==> src/rtl/apb_pin_ctrl_pkg.sv <==
// Shared constants for the APB pin controller: register word offsets and reset defaults.
// Latency: n/a (constants only).
// Backpressure: n/a.
package apb_pin_ctrl_pkg;

    // Word offsets decoded from PADDR[4:2]
    localparam logic [2:0] OFF_LEVEL   = 3'd0;
    localparam logic [2:0] OFF_SET     = 3'd1;
    localparam logic [2:0] OFF_CLR     = 3'd2;
    localparam logic [2:0] OFF_PWIDTH  = 3'd3;
    localparam logic [2:0] OFF_PULSE   = 3'd4;
    localparam logic [2:0] OFF_DONE    = 3'd5;
    localparam logic [2:0] OFF_IRQ_EN  = 3'd6;
    localparam logic [2:0] OFF_INVALID = 3'd7;

    // Pulse width after reset, in PCLK cycles
    localparam int unsigned PWIDTH_RST = 1;

endpackage

==> src/rtl/apb_pin_ctrl_if.sv <==
// APB3 bus bundle between the MSS master (via CoreAPB3) and the pin controller slave.
// Latency: wires only; the slave answers with zero wait states.
// Backpressure: none, PREADY is tied high by the slave.
// Signals: PSEL/PENABLE/PWRITE control, PADDR/PWDATA request, PRDATA/PREADY/PSLVERR response.
interface apb_pin_ctrl_if;
    logic        PSEL;
    logic        PENABLE;
    logic        PWRITE;
    logic [31:0] PADDR;
    logic [31:0] PWDATA;
    logic [31:0] PRDATA;
    logic        PREADY;
    logic        PSLVERR;

    modport slave (
        input  PSEL, PENABLE, PWRITE, PADDR, PWDATA,
        output PRDATA, PREADY, PSLVERR
    );

    modport master (
        output PSEL, PENABLE, PWRITE, PADDR, PWDATA,
        input  PRDATA, PREADY, PSLVERR
    );
endinterface

==> src/rtl/apb_pin_ctrl_pulse_timer.sv <==
// One-shot pulse timer for a single pin: IDLE/RUN down-counter with a one-cycle done strobe.
// Latency: active rises the edge after start; done_pulse is high in the cycle before the edge that ends RUN.
// Backpressure: none; a start during RUN reloads the counter and suppresses done for the cut pulse.
// Ports: clk/rst_n, start (one-cycle), width[CNT_W]; outputs active, done_pulse.
module pin_pulse_timer #(
    parameter int CNT_W = 16
) (
    input  logic             clk,
    input  logic             rst_n,
    input  logic             start,
    input  logic [CNT_W-1:0] width,
    output logic             active,
    output logic             done_pulse
);

    localparam logic [0:0] ST_IDLE = 1'b0;
    localparam logic [0:0] ST_RUN  = 1'b1;

    logic [0:0]       state_q, state_d;
    logic [CNT_W-1:0] cnt_q, cnt_d;
    logic             zdone_q, zdone_d;
    logic             expire;

    always_comb begin
        state_d = state_q;
        cnt_d   = cnt_q;
        zdone_d = 1'b0;
        expire  = 1'b0;
        if (start) begin
            if (width == '0) begin
                // Zero width: no pulse, but report completion one edge later
                state_d = ST_IDLE;
                cnt_d   = '0;
                zdone_d = 1'b1;
            end else begin
                // Start or retrigger: reload, stay/enter RUN, no done for a cut pulse
                state_d = ST_RUN;
                cnt_d   = width;
            end
        end else if (state_q == ST_RUN) begin
            if (cnt_q == CNT_W'(1)) begin
                state_d = ST_IDLE;
                cnt_d   = '0;
                expire  = 1'b1;
            end else begin
                cnt_d = cnt_q - CNT_W'(1);
            end
        end
    end

    always_ff @(posedge clk or negedge rst_n) begin
        if (!rst_n) begin
            state_q <= ST_IDLE;
            cnt_q   <= '0;
            zdone_q <= 1'b0;
        end else begin
            state_q <= state_d;
            cnt_q   <= cnt_d;
            zdone_q <= zdone_d;
        end
    end

    assign active     = (state_q == ST_RUN);
    assign done_pulse = expire | zdone_q;

endmodule

==> src/rtl/apb_pin_ctrl.sv <==
// APB3 slave driving NUM_PINS fabric pins: level/set/clear registers, per-pin one-shot pulses, done IRQ.
// Latency: zero-wait-state APB; PIN_OUT and IRQ are one register stage behind the control state.
// Backpressure: none, PREADY is constant 1; offset 7 answers with PSLVERR.
// Ports: PCLK/PRESERN, apb (slave modport), PIN_OUT[NUM_PINS], IRQ.
module apb_pin_ctrl
    import apb_pin_ctrl_pkg::*;
#(
    parameter int                  NUM_PINS  = 4,
    parameter int                  CNT_W     = 16,
    parameter logic [NUM_PINS-1:0] RESET_VAL = '0
) (
    input  logic                PCLK,
    input  logic                PRESERN,
    apb_pin_ctrl_if.slave       apb,
    output logic [NUM_PINS-1:0] PIN_OUT,
    output logic                IRQ
);

    logic [2:0]          off;
    logic                wr_en;
    logic                rd_en;
    logic [NUM_PINS-1:0] wdat_pins;

    logic [NUM_PINS-1:0] level_q, level_d;
    logic [CNT_W-1:0]    pwidth_q, pwidth_d;
    logic [NUM_PINS-1:0] done_q, done_d;
    logic [NUM_PINS-1:0] irq_en_q, irq_en_d;
    logic [NUM_PINS-1:0] pin_q;
    logic                irq_q;

    logic [NUM_PINS-1:0] start;
    logic [NUM_PINS-1:0] active;
    logic [NUM_PINS-1:0] done_pulse;
    logic [31:0]         rdata;

    assign off       = apb.PADDR[4:2];
    assign wr_en     = apb.PSEL & apb.PENABLE & apb.PWRITE;
    assign rd_en     = apb.PSEL & ~apb.PWRITE;
    assign wdat_pins = apb.PWDATA[NUM_PINS-1:0];

    assign start = (wr_en && off == OFF_PULSE) ? wdat_pins : '0;

    always_comb begin
        level_d  = level_q;
        pwidth_d = pwidth_q;
        irq_en_d = irq_en_q;
        if (wr_en) begin
            case (off)
                OFF_LEVEL:  level_d  = wdat_pins;
                OFF_SET:    level_d  = level_q | wdat_pins;
                OFF_CLR:    level_d  = level_q & ~wdat_pins;
                OFF_PWIDTH: pwidth_d = apb.PWDATA[CNT_W-1:0];
                OFF_IRQ_EN: irq_en_d = wdat_pins;
                default:    ;
            endcase
        end
        // Clear first, then OR in new completions so a same-cycle set beats W1C
        done_d = done_q;
        if (wr_en && off == OFF_DONE) begin
            done_d = done_q & ~wdat_pins;
        end
        done_d = done_d | done_pulse;
    end

    always_ff @(posedge PCLK or negedge PRESERN) begin
        if (!PRESERN) begin
            level_q  <= RESET_VAL;
            pwidth_q <= CNT_W'(PWIDTH_RST);
            done_q   <= '0;
            irq_en_q <= '0;
            pin_q    <= RESET_VAL;
            irq_q    <= 1'b0;
        end else begin
            level_q  <= level_d;
            pwidth_q <= pwidth_d;
            done_q   <= done_d;
            irq_en_q <= irq_en_d;
            // A running pulse drives the inverse of the current static level
            pin_q    <= level_q ^ active;
            irq_q    <= |(done_q & irq_en_q);
        end
    end

    for (genvar i = 0; i < NUM_PINS; i++) begin : g_timer
        pin_pulse_timer #(
            .CNT_W (CNT_W)
        ) u_timer (
            .clk        (PCLK),
            .rst_n      (PRESERN),
            .start      (start[i]),
            .width      (pwidth_q),
            .active     (active[i]),
            .done_pulse (done_pulse[i])
        );
    end

    always_comb begin
        rdata = '0;
        if (rd_en) begin
            case (off)
                OFF_LEVEL:  rdata = 32'(level_q);
                OFF_PWIDTH: rdata = 32'(pwidth_q);
                OFF_PULSE:  rdata = 32'(active);
                OFF_DONE:   rdata = 32'(done_q);
                OFF_IRQ_EN: rdata = 32'(irq_en_q);
                default:    rdata = '0;
            endcase
        end
    end

    assign apb.PRDATA  = rdata;
    assign apb.PREADY  = 1'b1;
    assign apb.PSLVERR = apb.PSEL & apb.PENABLE & (off == OFF_INVALID);

    assign PIN_OUT = pin_q;
    assign IRQ     = irq_q;

    // Address bits outside [4:2] are not decoded
    logic unused_bits;
    assign unused_bits = ^{apb.PADDR[31:5], apb.PADDR[1:0], apb.PWDATA};

endmodule

==> src/flat_wrapper.sv <==
// flat-port wrapper written by rule: the top's interface ports become plain ports
module apb_pin_ctrl_flat import apb_pin_ctrl_pkg::*;
#(
    parameter int                  NUM_PINS  = 4,
    parameter int                  CNT_W     = 16,
    parameter logic [NUM_PINS-1:0] RESET_VAL = '0
)
  (PCLK, PRESERN, PIN_OUT, IRQ, apb_PSEL, apb_PENABLE, apb_PWRITE, apb_PADDR, apb_PWDATA, apb_PRDATA, apb_PREADY, apb_PSLVERR);
  apb_pin_ctrl_if apb_i ();
  input  logic PCLK;
  input  logic PRESERN;
  output logic [NUM_PINS-1:0] PIN_OUT;
  output logic IRQ;
  input wire logic [$bits(apb_i.PSEL)-1:0] apb_PSEL;
  input wire logic [$bits(apb_i.PENABLE)-1:0] apb_PENABLE;
  input wire logic [$bits(apb_i.PWRITE)-1:0] apb_PWRITE;
  input wire logic [$bits(apb_i.PADDR)-1:0] apb_PADDR;
  input wire logic [$bits(apb_i.PWDATA)-1:0] apb_PWDATA;
  output wire logic [$bits(apb_i.PRDATA)-1:0] apb_PRDATA;
  output wire logic [$bits(apb_i.PREADY)-1:0] apb_PREADY;
  output wire logic [$bits(apb_i.PSLVERR)-1:0] apb_PSLVERR;
  assign apb_i.PSEL = apb_PSEL;
  assign apb_i.PENABLE = apb_PENABLE;
  assign apb_i.PWRITE = apb_PWRITE;
  assign apb_i.PADDR = apb_PADDR;
  assign apb_i.PWDATA = apb_PWDATA;
  assign apb_PRDATA = apb_i.PRDATA;
  assign apb_PREADY = apb_i.PREADY;
  assign apb_PSLVERR = apb_i.PSLVERR;
  apb_pin_ctrl #(.NUM_PINS(NUM_PINS), .CNT_W(CNT_W), .RESET_VAL(RESET_VAL)) u_core (.PCLK(PCLK), .PRESERN(PRESERN), .apb(apb_i), .PIN_OUT(PIN_OUT), .IRQ(IRQ));
endmodule
==> config.mk <==
export PLATFORM = asap7
export DESIGN_NAME = apb_pin_ctrl_flat
export DESIGN_NICKNAME = d
export VERILOG_FILES = /design/src/rtl/apb_pin_ctrl_pkg.sv /design/src/rtl/apb_pin_ctrl_if.sv /design/src/rtl/apb_pin_ctrl_pulse_timer.sv /design/src/rtl/apb_pin_ctrl.sv /design/src/flat_wrapper.sv
export SDC_FILE = /design/constraint.sdc
export NUM_CORES = 1
export LEC_CHECK = 0
export ABC_CLOCK_PERIOD_IN_PS = 350
export BUFFER_PORTS_ARGS = -buffer_cell BUFx2_ASAP7_75t_R
export CORE_AREA = 1 1 15 16.6
export CORNER = BC
export CTS_CLUSTER_DIAMETER = 50
export DETAILED_ROUTE_END_ITERATION = 12
export DIE_AREA = 0 0 16 17.6
export PLACE_DENSITY = 0.67
export RECOVER_POWER = 50
export SETUP_SLACK_MARGIN = 10.0
export SLEW_MARGIN = 20
export SYNTH_ARGS = -nofsm -noshare
export SYNTH_HDL_FRONTEND = slang
export SYNTH_HIERARCHICAL = 1
export SYNTH_MINIMUM_KEEP_SIZE = 0
export SYNTH_SLANG_ARGS = --single-unit
==> constraint.sdc <==
# times in ps, capacitances in fF
create_clock -name PCLK -period 350 [get_ports PCLK]
set_input_delay 17.5 -clock PCLK [delete_from_list [all_inputs] [get_ports PCLK]]
set_output_delay 17.5 -clock PCLK [all_outputs]
set_load 2 [all_outputs]
Word level (Yosys, flattened, before mapping)
Index checks and enable logic that the tools add are counted.
- flip-flop bits (word level): 105
- input port bits: 69
- logic and storage cells: 110
- output and inout bits: 39
- reductions and logical operators: 13
- muxes and demuxes: 48
- equality and inequality tests: 11
- bitwise gates (word level): 16
- add/subtract/negate cells: 4
- operators by type and width (cell ; count):
    $mux W16 ; 13
    $pmux W16 S5 ; 1
    $eq A16 B1 Y1 const B ; 4
    $sub A16 B1 Y16 const B ; 4
    $mux W32 ; 1
    $mux W1 ; 30
    $logic_not A16 Y1 ; 1
    $and A4 B4 Y4 ; 3
    $eq A3 B3 Y1 const B ; 4
    $pmux W4 S3 ; 1
    $mux W4 ; 2
    $or A4 B4 Y4 ; 2
    $reduce_bool A2 Y1 ; 4
    $eq A3 B2 Y1 const B ; 2
    $reduce_and A2 Y1 ; 3
    $and A1 B1 Y1 ; 4
    $not A4 Y4 ; 1
    $or A1 B1 Y1 ; 4
    $reduce_or A4 Y1 ; 1
    $xor A4 B4 Y4 ; 1
    $eq A3 B1 Y1 const B ; 1
    $logic_not A3 Y1 ; 1
    $reduce_bool A3 Y1 ; 1
    $logic_and A1 B1 Y1 ; 2
    $not A1 Y1 ; 1

Longest topological paths before layout
Gate-level depths: netlist of the first run.
- depth in word-level cells: 7
- mapped depth: 8
- mapped depth without buffers: 6

By module
Netlist of the first run, hierarchy kept.
- modules (own cells, without submodules) (module ; seq. area each (µm²) ; times used ; area an instance (µm²) ; cells each):
    pin_pulse_timer ; 6.823 ; 4 ; 16.592 ; 112
    apb_pin_ctrl ; 12.510 ; 1 ; 28.241 ; 216

Worst setup path after synthesis of the first run
OpenSTA, ideal clock, no wires.
- path type: reg-to-output
- start: register u_core.g_timer[2].u_timer.state_q
- end: output port apb_PRDATA[2]
- required time: 332.5 ps
- buffers on the path: 1
- data arrival time: 162.1 ps
- slack: 170.4 ps
- stages on the path, launching flop included: 7
- cell sequence: DFFASRHQNx1 INVx1 BUFx3 AND2x2 AO21x1 AO32x1 AO21x1
- longest elaborated chain between the ends: 2
- ends and longest elaborated chain (item ; RTL line ; text):
    from (decl) ; apb_pin_ctrl_pulse_timer.sv:19 ; logic [0:0] state_q, state_d;
    from (signal assigned) ; apb_pin_ctrl_pulse_timer.sv:57 ; state_q <= state_d;
    $pmux W16 S5 ; apb_pin_ctrl.sv:100 ; case (off)
    $mux W32 ; apb_pin_ctrl.sv:99 ; if (rd_en) begin
    to (decl) ; flat_wrapper.sv:19 ; output wire logic [$bits(apb_i.PRDATA)-1:0] apb_PRDATA;
Every way passes these cells.

Final worst setup path of the first run
Same ends and word-level chain as after synthesis.

==> flow_metrics.env, run 1 <==
export IMPL_place_area_um2=103
export IMPL_ys_types=35
export IMPL_min_path_cells=4
export IMPL_port_buffers=45
export IMPL_status="complete, no violations"
export IMPL_post_cts_resized=0
export IMPL_min_period_ps=265
export IMPL_ys_seq_area_frac=0.421
export IMPL_layout_cells_most_common="TIEHIx1"
export IMPL_synth_area_top_cells="DFFASRHQNx1 (42%), XNOR2x2 (7.5%), AND2x2 (6.9%)"
export IMPL_dieArea_um2=282
export IMPL_power_density_nw_per_um2=14800
export IMPL_finalNonFillerCells=963
export IMPL_min_path_type="input pin to flip-flop"
export IMPL_grt_max_degree=36
export IMPL_synth_seq_cells=105
export IMPL_num_rows=57
export IMPL_swShare=0.344
export IMPL_die_w_um=16
export IMPL_switchingPower_mw=0.547
export IMPL_final_cell_mix="TIEHIx1 (106), DFFASRHQNx1 (105), BUFx2 (92), AND2x2 (76), AO21x1 (75)"
export IMPL_ios=108
export IMPL_fin_area_um2=108
export IMPL_clkSlewWorstSetupHoldPaths_ps=23
export IMPL_yosysTopAreaCell="DFFASRHQNx1"
export IMPL_cp_arrival_ps=248
export IMPL_m4WireLength_um=190
export IMPL_finClkSkew_ps=3.65
export IMPL_die_height_um=17.6
export IMPL_wire_per_inst_um=2.03
export IMPL_cts_sinks=105
export IMPL_wl_m2_um=705
export IMPL_cts_root_buf="BUFx4"
export IMPL_r2r_end="u_core/g_timer[0].u_timer/cnt_q[7]"
export IMPL_place_gp_congestion=0.560
export IMPL_cp_top_family="flip-flops"
export IMPL_drt_total_wl_um=1960
export IMPL_cts_tree="done"
export IMPL_cts_setup_buffers=0
export IMPL_fmax_ghz=3.77
export IMPL_grt_pass1_wl_um=3100
export IMPL_dr_pass1_iters=4
export IMPL_max_stage_delay_ps=57
export IMPL_relSlewSlack=0.324
export IMPL_fin_tns_setup_ps=0
export IMPL_crit_top_cell="AO21x1"
export IMPL_crit_chain="INVx1, AND2x2, AO21x1, AO32x1, AO21x1, BUFx2"
export IMPL_p_leak_nw=56.1
export IMPL_p_seq_frac=0.484
export IMPL_m3WireLength_um=1020
export IMPL_coreArea_um2=214
export IMPL_internal_power_mw=1.04
export IMPL_yosysWarnings=37
export IMPL_combPwrFrac=0.355
export IMPL_placed_cells=904
export IMPL_overflow=0
export IMPL_setup_viol=0
export IMPL_tightest_slew_ps=216
export IMPL_cts_buffers_inserted=9
export IMPL_finalMaxSlewViolations=0
export IMPL_min_to="u_core/pwidth_q[15]"
export IMPL_synth_cells=664
export IMPL_antenna_cells=0
export IMPL_ir_worst_vdd_uv=3680
export IMPL_fin_crit_sh=0.758
export IMPL_drive_gt1_frac=0.319
export IMPL_maxCapViolCount=0
export IMPL_n_fill_cell=1146
export IMPL_clkPwrFrac=0.161
export IMPL_crit_required_ps=333
export IMPL_crit_buf_inv=2
export IMPL_reg2reg_from="u_core/g_timer[0].u_timer/active"
export IMPL_crit_type="flip-flop to output pin"
export IMPL_synthesis_area_um2=94.6
export IMPL_clockBufferDepth=2
export IMPL_drt_initial_drc_count=141
export IMPL_syn2layout_area_growth_pct=13.9
export IMPL_worstHoldStart="apb_PWDATA[15]"
export IMPL_end_kind="output pin"
export IMPL_reg2regPathDepth=4
export IMPL_startpoint_type="flip-flop"
export IMPL_yosys_area_top_type_share=0.421
export IMPL_clock_latency_ps=51
export IMPL_num_vias=6753
export IMPL_avgSynthCellArea_um2=0.142
export IMPL_hold_viol_final=0
export IMPL_critical_path_slowest_cell="DFFASRHQNx1"
export IMPL_final_nets=914
export IMPL_hpwl_um=1320
export IMPL_rsz0062_at_grt="no"
export IMPL_start_util=0.441
export IMPL_viasPerCell=7.01
export IMPL_cts_max_level=3
export IMPL_globalRouteTotalUtil=0.0855
export IMPL_drc_errors=0
export IMPL_fin_hold_ws_ps=2.85
export IMPL_r2r_slack_ps=147
export IMPL_drt_antenna_violating_nets=0
export IMPL_grt_pass1_vias=6197
export IMPL_worst_path_max_fanout=16
[what timing repair did]
item / 4_1_cts / 5_1_grt
setup endpoints to repair: 0 / 0
endpoints found under the hold margin: 42 / 3
hold buffers: 41 / 3
[state kept, by name, indices dropped and copies added, names as in the netlist]
| register | count |
|---|---|
| u_core/IRQ | 1 |
| u_core/g_timer.u_timer/cnt_q | 64 |
| u_core/g_timer.u_timer/zdone_q | 4 |
| u_core/PIN_OUT | 4 |
| u_core/pwidth_q | 16 |
| u_core/done_q | 4 |
| u_core/irq_en_q | 4 |
| u_core/g_timer.u_timer/active | 4 |
| u_core/level_q | 4 |
[final cells by class]
| type | count | area, um2 | area share |
|---|---|---|---|
| clock inverters | 4 | 0.321 | 0.00298 |
| clock buffers | 11 | 1.33 | 0.0123 |
| repair buffers | 98 | 7.23 | 0.0671 |
| inverters | 60 | 2.64 | 0.0245 |
| tie cells | 122 | 5.34 | 0.0495 |
| multi-input cells | 449 | 47.8 | 0.443 |
| flip-flops and latches | 105 | 39.8 | 0.369 |
| well taps | 114 | 3.32 | 0.0309 |
[metal layers]
layer,track usage,part of all wire
M2,0.188,0.36
M3,0.188,0.52
M4,0.0203,0.097
M5,0.0183,0.019
M6,0,0
M7,0,0
[cells by family (layout without fill, tap and decap cells)]
kind of cell / Yosys count / after routing / share of synthesized area
xor+xnor: 60 / 60 / 0.104
flops: 105 / 105 / 0.421
buf+inv: 104 / 173 / 0.0690
simple gates: 257 / 257 / 0.262
other cells: 6 / 122 / 0.00277
compound gates: 132 / 132 / 0.142
[power groups by stage]
stage | clock network, mW | logic (mW) | registers [mW]
finish | 0.255 | 0.564 | 0.770
global route | 0.267 | 0.587 | 0.783
CTS | 0.256 | 0.564 | 0.770
detailed placement | 0 | 0.552 | 0.781
global placement | 0 | 0.546 | 0.782
floorplan | 0 | 0.492 | 0.763
[metrics by stage]
stage	setup WS, ps	utilization	power [mW]
final	84.8	0.503	1.59
after global routing	77.4	0.503	1.64
after global placement	113	0.481	1.33
after floorplan	170	-	1.26
after detailed placement	114	0.481	1.33
after CTS	86.0	0.503	1.59
[cells in the mapped netlist (all sizes together)]
cell	count
AO31	4
NOR3	4
OA21	3
AO22	5
OR2	1
XOR2	4
NOR2	34
NAND2	7
OR3	12
XNOR2	56
BUF	44
DFFASRHQN	105
TIEHI	5
AO32	6
AND3	40
NAND3	4
TIELO	1
AO221	2
AND2	76
OAI21	8
AO21	100
OR4	8
AND4	47
OR5	5
AOI21	4
INV	60
AND5	19
[how the worst max path moves through the flow]
stage | cells after the start | slack, ps | to | from
6_report | 6 | 85 | apb_PRDATA[2] | u_core/g_timer[2].u_timer/active
5_1_grt | 6 | 77 | apb_PRDATA[2] | u_core/g_timer[2].u_timer/active
4_1_cts | 6 | 86 | apb_PRDATA[1] | u_core/g_timer[1].u_timer/active
3_5_place_dp | 7 | 114 | u_core/g_timer[0].u_timer/active | apb_PADDR[4]
3_3_place_gp | 7 | 113 | u_core/g_timer[0].u_timer/active | apb_PADDR[4]
2_1_floorplan | 6 | 170 | apb_PRDATA[2] | u_core/g_timer[2].u_timer/active
[tightest hold or removal path: stages]
cell and delay, ps:
BUFx2 10, BUFx2 12, BUFx2 12, AO21x2 16
Note: power is estimated with default switching activity, not from simulation.
==> inputs of run 2 (changes only) <==
ABC_CLOCK_PERIOD_IN_PS = 220   (was 350)
PLACE_DENSITY = 0.69   (was 0.67)
clock period = 220 ps   (was 350 ps; I/O delays follow)
==> run 2 against run 1 <==
Global-route usage up 0.055 points. Die area stayed put. Via count grew 3.8%. Clock-buffer cell count grew 1. Sequential share of layout area fell by 1.0 points. Core utilization increased by 1.4 points. Worst setup slack worse by 79 ps. Combinational power rose by 73%. Largest cell class unchanged.
==> flow_metrics.env, run 2 (synthesized netlist as in run 1, its figures left out) <==
export IMPL_status="complete, no violations"
export IMPL_place_gp_congestion=0.569
export IMPL_overflow=0
export IMPL_cts_sinks=105
export IMPL_globalRouteTotalUtil=0.0860
export IMPL_cts_buffers_inserted=9
export IMPL_rsz0062_at_grt="yes"
export IMPL_port_buffers=45
export IMPL_fin_crit_sh=0.971
export IMPL_final_nets=947
export IMPL_maxCapViolCount=0
export IMPL_fmax_ghz=4.68
export IMPL_drc_errors=0
export IMPL_clock_latency_ps=52
export IMPL_largest_reg_flops=64
export IMPL_finClkSkew_ps=5.04
export IMPL_hold_viol_final=0
export IMPL_startpoint_type="flip-flop"
export IMPL_grt_pass1_vias=6194
export IMPL_drt_total_wl_um=2010
export IMPL_grt_max_degree=50
export IMPL_finalMaxSlewViolations=0
export IMPL_layout_cells_most_common="TIEHIx1"
export IMPL_fin_tns_setup_ps=0
export IMPL_cts_max_level=3
export IMPL_register_area_um2=39.8
export IMPL_num_rows=57
export IMPL_dr_pass1_iters=4
export IMPL_drt_antenna_violating_nets=0
export IMPL_n_fill_cell=1146
export IMPL_drive_gt1_frac=0.350
export IMPL_dieArea_um2=282
export IMPL_cts_tree="done"
export IMPL_finalNonFillerCells=997
export IMPL_wire_per_inst_um=2.02
export IMPL_antenna_cells=0
export IMPL_clkSlewWorstSetupHoldPaths_ps=24
export IMPL_min_path_type="input pin to flip-flop"
export IMPL_worst_path_max_fanout=2
export IMPL_fin_hold_ws_ps=1.02
export IMPL_multi_input_area_um2=47.9
export IMPL_relSlewSlack=0.388
export IMPL_finalPower_mw=2.57
export IMPL_syn2layout_area_growth_pct=17.1
export IMPL_ir_worst_vdd_uv=5100
export IMPL_setup_viol=0
export IMPL_crit_required_ps=209
export IMPL_min_period_ps=214
export IMPL_num_vias=7012
export IMPL_crit_type="flip-flop to output pin"
export IMPL_top_register="u_core/g_timer.u_timer/cnt_q"
export IMPL_drt_initial_drc_count=127
export IMPL_hpwl_um=1360
export IMPL_viasPerCell=7.03
export IMPL_cp_arrival_ps=203
export IMPL_start_util=0.441
export IMPL_coreArea_um2=214
export IMPL_top_regs="u_core/g_timer.u_timer/cnt_q: 64 flops, u_core/pwidth_q: 16 flops"
export IMPL_final_cell_mix="TIEHIx1 (106), DFFASRHQNx1 (105), BUFx2 (102), AO21x1 (75), AND2x2 (74)"
export IMPL_tightest_slew_ps=196
export IMPL_ios=108
export IMPL_power_density_nw_per_um2=23200
export IMPL_p_leak_nw=59.9
export IMPL_grt_pass1_wl_um=3110
export IMPL_cts_root_buf="BUFx4"
export IMPL_die_height_um=17.6
export IMPL_placed_cells=922
export IMPL_end_kind="output pin"
export IMPL_clockBufferDepth=2
export IMPL_die_w_um=16
run 2: per-layer routing:
metal	track usage	routed length (um)	vias up	part of all wire
M2	0.194	703	3950	0.35
M7	0	0	-	0
M4	0.0165	211	56	0.10
M3	0.186	1050	432	0.52
M1	-	-	2572	-
M6	0	0	0	0
M5	0.0214	46	2	0.023
run 2: power by group:
group          total (mW)  leakage [nW]  switching, mW  internal (mW)
Clock               0.388          1.17          0.247          0.141
Combinational       0.977          46.1          0.407          0.570
Sequential           1.21          12.7          0.235          0.970
Total                2.57          59.9          0.889           1.68
run 2: final timing paths:
kind / start / end / slack, ps / cells past startpoint
max reg2reg: u_core/g_timer[1].u_timer/cnt_q[2] / u_core/g_timer[1].u_timer/cnt_q[7] / 20 / 4
min in group asynchronous: PRESERN / u_core/g_timer[3].u_timer/cnt_q[7] / 12 / 5
max in group asynchronous: PRESERN / u_core/g_timer[0].u_timer/cnt_q[15] / 134 / 5
max: u_core/g_timer[1].u_timer/active / apb_PRDATA[1] / 6 / 7
min reg2reg: u_core/level_q[2] / u_core/PIN_OUT[2] / 50 / 1
min: apb_PWRITE / u_core/level_q[0] / 1 / 3
run 2: worst max-delay path, cell delays in order, from the launching register on:
cell and delay (ps):
DFFASRHQNx1 45, INVx1 10, BUFx3 16, AND2x4 13, AO21x1 15, AO32x1 21
AO21x1 17, BUFx3 14
run 2: what timing repair did:
| action | CTS | global route |
|---|---|---|
| pin swaps | 0 | 0 |
| setup buffers | 5 | 2 |
| hold buffers | 52 | 0 |
| hold endpoints to repair | 72 | 0 |
| resized for setup | 7 | 1 |
| endpoints found under the setup margin | 4 | 2 |
run 2: metrics by stage:
step,setup slack [ps],cell area [um2],utilization
finish,6.30,111,0.517
global route,0.0868,111,0.517
CTS,4.51,111,0.517
detailed placement,26.8,105,0.490
global placement,30.3,105,0.490
floorplan,42.8,99.7,-
run 2: layout make-up:
cell class	instances	share of cell area
well taps	114	0.0300
clock buffers	12	0.0112
repair buffers	131	0.0913
clock inverters	4	0.00303
inverters	60	0.0247
tie cells	122	0.0482
flip-flops and latches	105	0.359
multi-input cells	449	0.432
==> inputs of run 3 (changes only) <==
PLACE_DENSITY = not set   (was 0.69)
PLACE_DENSITY_LB_ADDON = 0.25   (was not set)
==> run 3 against run 2 <==
Hold slack improved by 1.8 ps. Wire length rose by 7.1%. Sequential share of layout area about the same. First-iteration DRC count grew 12%. Power up 3.2%. Clock power is 21% higher. Non-clock buffer count fell by 3. Combinational power is 0.5% lower. Global-route usage is 0.71 points higher. Register-to-register slack gained 2 ps.
==> flow_metrics.env, run 3 (synthesized netlist as in run 1, its figures left out) <==
export IMPL_start_util=0.441
export IMPL_grt_pass1_vias=6498
export IMPL_finClkSkew_ps=4.71
export IMPL_place_area_um2=105
export IMPL_top_register="u_core/g_timer.u_timer/cnt_q"
export IMPL_top_regs="u_core/g_timer.u_timer/cnt_q: 64 flops, u_core/pwidth_q: 16 flops"
export IMPL_num_rows=57
export IMPL_cts_root_buf="BUFx4"
export IMPL_crit_type="flip-flop to output pin"
export IMPL_r2r_end="u_core/g_timer[3].u_timer/cnt_q[7]"
export IMPL_p_leak_nw=59.6
export IMPL_tightest_slew_ps=121
export IMPL_drc_errors=0
export IMPL_cts_buffers_inserted=9
export IMPL_die_height_um=17.6
export IMPL_reg2reg_from="u_core/g_timer[3].u_timer/cnt_q[0]"
export IMPL_dieArea_um2=282
export IMPL_num_vias=6999
export IMPL_fmax_ghz=4.94
export IMPL_clock_latency_ps=51
export IMPL_coreArea_um2=214
export IMPL_final_cell_mix="TIEHIx1 (106), DFFASRHQNx1 (105), BUFx2 (104), AND2x2 (76), AO21x1 (75)"
export IMPL_min_period_ps=202
export IMPL_hpwl_um=1460
export IMPL_drt_initial_drc_count=142
export IMPL_place_gp_congestion=0.579
export IMPL_end_kind="output pin"
export IMPL_grt_max_degree=33
export IMPL_drt_antenna_violating_nets=0
export IMPL_viasPerCell=7.04
export IMPL_r2r_slack_ps=23
export IMPL_cts_max_level=3
export IMPL_worstHoldStart="apb_PSEL"
export IMPL_wire_per_inst_um=2.17
export IMPL_finalMaxSlewViolations=0
export IMPL_post_route_util=0.517
export IMPL_setup_viol=0
export IMPL_antenna_cells=0
export IMPL_port_buffers=45
export IMPL_dr_pass1_iters=4
export IMPL_status="complete, no violations"
export IMPL_syn2layout_area_growth_pct=17.2
export IMPL_wl_m2_um=752
export IMPL_globalRouteTotalUtil=0.0931
export IMPL_die_w_um=16
export IMPL_crit_required_ps=209
export IMPL_drive_gt1_frac=0.350
export IMPL_fin_ws_ps=17.5
export IMPL_place_ws_ps=27.0
export IMPL_largest_reg_flops=64
export IMPL_finalPower_mw=2.65
export IMPL_power_density_nw_per_um2=23900
export IMPL_relSlewSlack=0.621
export IMPL_m4WireLength_um=205
export IMPL_overflow=0
export IMPL_fin_area_um2=111
export IMPL_fin_tns_setup_ps=0
export IMPL_clkSlewWorstSetupHoldPaths_ps=22
export IMPL_layout_cells_most_common="TIEHIx1"
export IMPL_final_nets=944
export IMPL_m3WireLength_um=1140
export IMPL_cts_tree="done"
export IMPL_min_to="u_core/level_q[1]"
export IMPL_drt_total_wl_um=2150
export IMPL_hold_viol_final=0
export IMPL_startpoint_type="flip-flop"
export IMPL_grt_pass1_wl_um=3350
export IMPL_min_path_cells=3
export IMPL_ir_worst_vdd_uv=5240
export IMPL_cts_sinks=105
export IMPL_reg2regPathDepth=4
export IMPL_ios=108
export IMPL_clockBufferDepth=2
export IMPL_rsz0062_at_grt="no"
export IMPL_cp_arrival_ps=191
export IMPL_min_path_type="input pin to flip-flop"
export IMPL_maxCapViolCount=0
export IMPL_worst_path_max_fanout=5
export IMPL_fin_crit_sh=0.920
## run 3: worst max-delay path: stages, from the launching register on
cell	delay (ps)
DFFASRHQNx1	48
INVx2	7
BUFx2	19
AND2x2	16
AO21x1	15
AO221x1	20
BUFx2	16
## run 3: report_power, final
| group | switching (mW) | leakage (nW) | total, mW | internal (mW) |
|---|---|---|---|---|
| clock | 0.246 | 1.71 | 0.469 | 0.223 |
| combinational | 0.409 | 45.3 | 0.972 | 0.563 |
| sequential | 0.244 | 12.7 | 1.21 | 0.970 |
## run 3: repair_timing
action | 4_1_cts | 5_1_grt
hold buffers | 53 | 0
endpoints found under the setup margin | 4 | 0
setup buffers | 4 | 0
resized for setup | 7 | 0
hold endpoints to repair | 47 | 0
## run 3: per-layer routing
layer  share of wire  track usage  vias to the layer above
M3              0.53        0.203                      447
M7                 0            0                        -
M5             0.025       0.0227                        0
M2              0.35        0.206                     3929
M4             0.095       0.0203                       57
M6                 0            0                        0
M1                 -            -                     2566
## run 3: area by class of cell
| type | count | area (um2) |
|---|---|---|
| Inverter | 60 | 2.76 |
| Multi-Input combinational cell | 449 | 47.9 |
| Sequential cell | 105 | 39.8 |
| Clock inverter | 2 | 0.190 |
| Tap cell | 114 | 3.32 |
| Tie cell | 122 | 5.34 |
| Clock buffer | 14 | 1.87 |
| Timing Repair Buffer | 128 | 9.70 |
| Fill cell | 1092 | 104 |
## run 3: metrics by stage
step / hold slack [ps] / cells
after floorplan: -14.8 / 780
after global placement: 25.9 / 921
after detailed placement: 25.9 / 921
after CTS: 0.00334 / 994
after global routing: 1.22 / 994
final: 2.86 / 994
## run 3: worst max path at each step
stage,from,endpoint,slack (ps)
after floorplan,u_core/g_timer[0].u_timer/cnt_q[1],u_core/g_timer[0].u_timer/cnt_q[14],43
after global placement,u_core/g_timer[0].u_timer/cnt_q[0],u_core/g_timer[0].u_timer/cnt_q[7],30
after detailed placement,u_core/g_timer[3].u_timer/cnt_q[0],u_core/g_timer[3].u_timer/cnt_q[7],27
after CTS,u_core/g_timer[0].u_timer/active,apb_PRDATA[0],15
after global routing,u_core/g_timer[3].u_timer/active,apb_PRDATA[3],10
final,u_core/g_timer[3].u_timer/active,apb_PRDATA[3],18
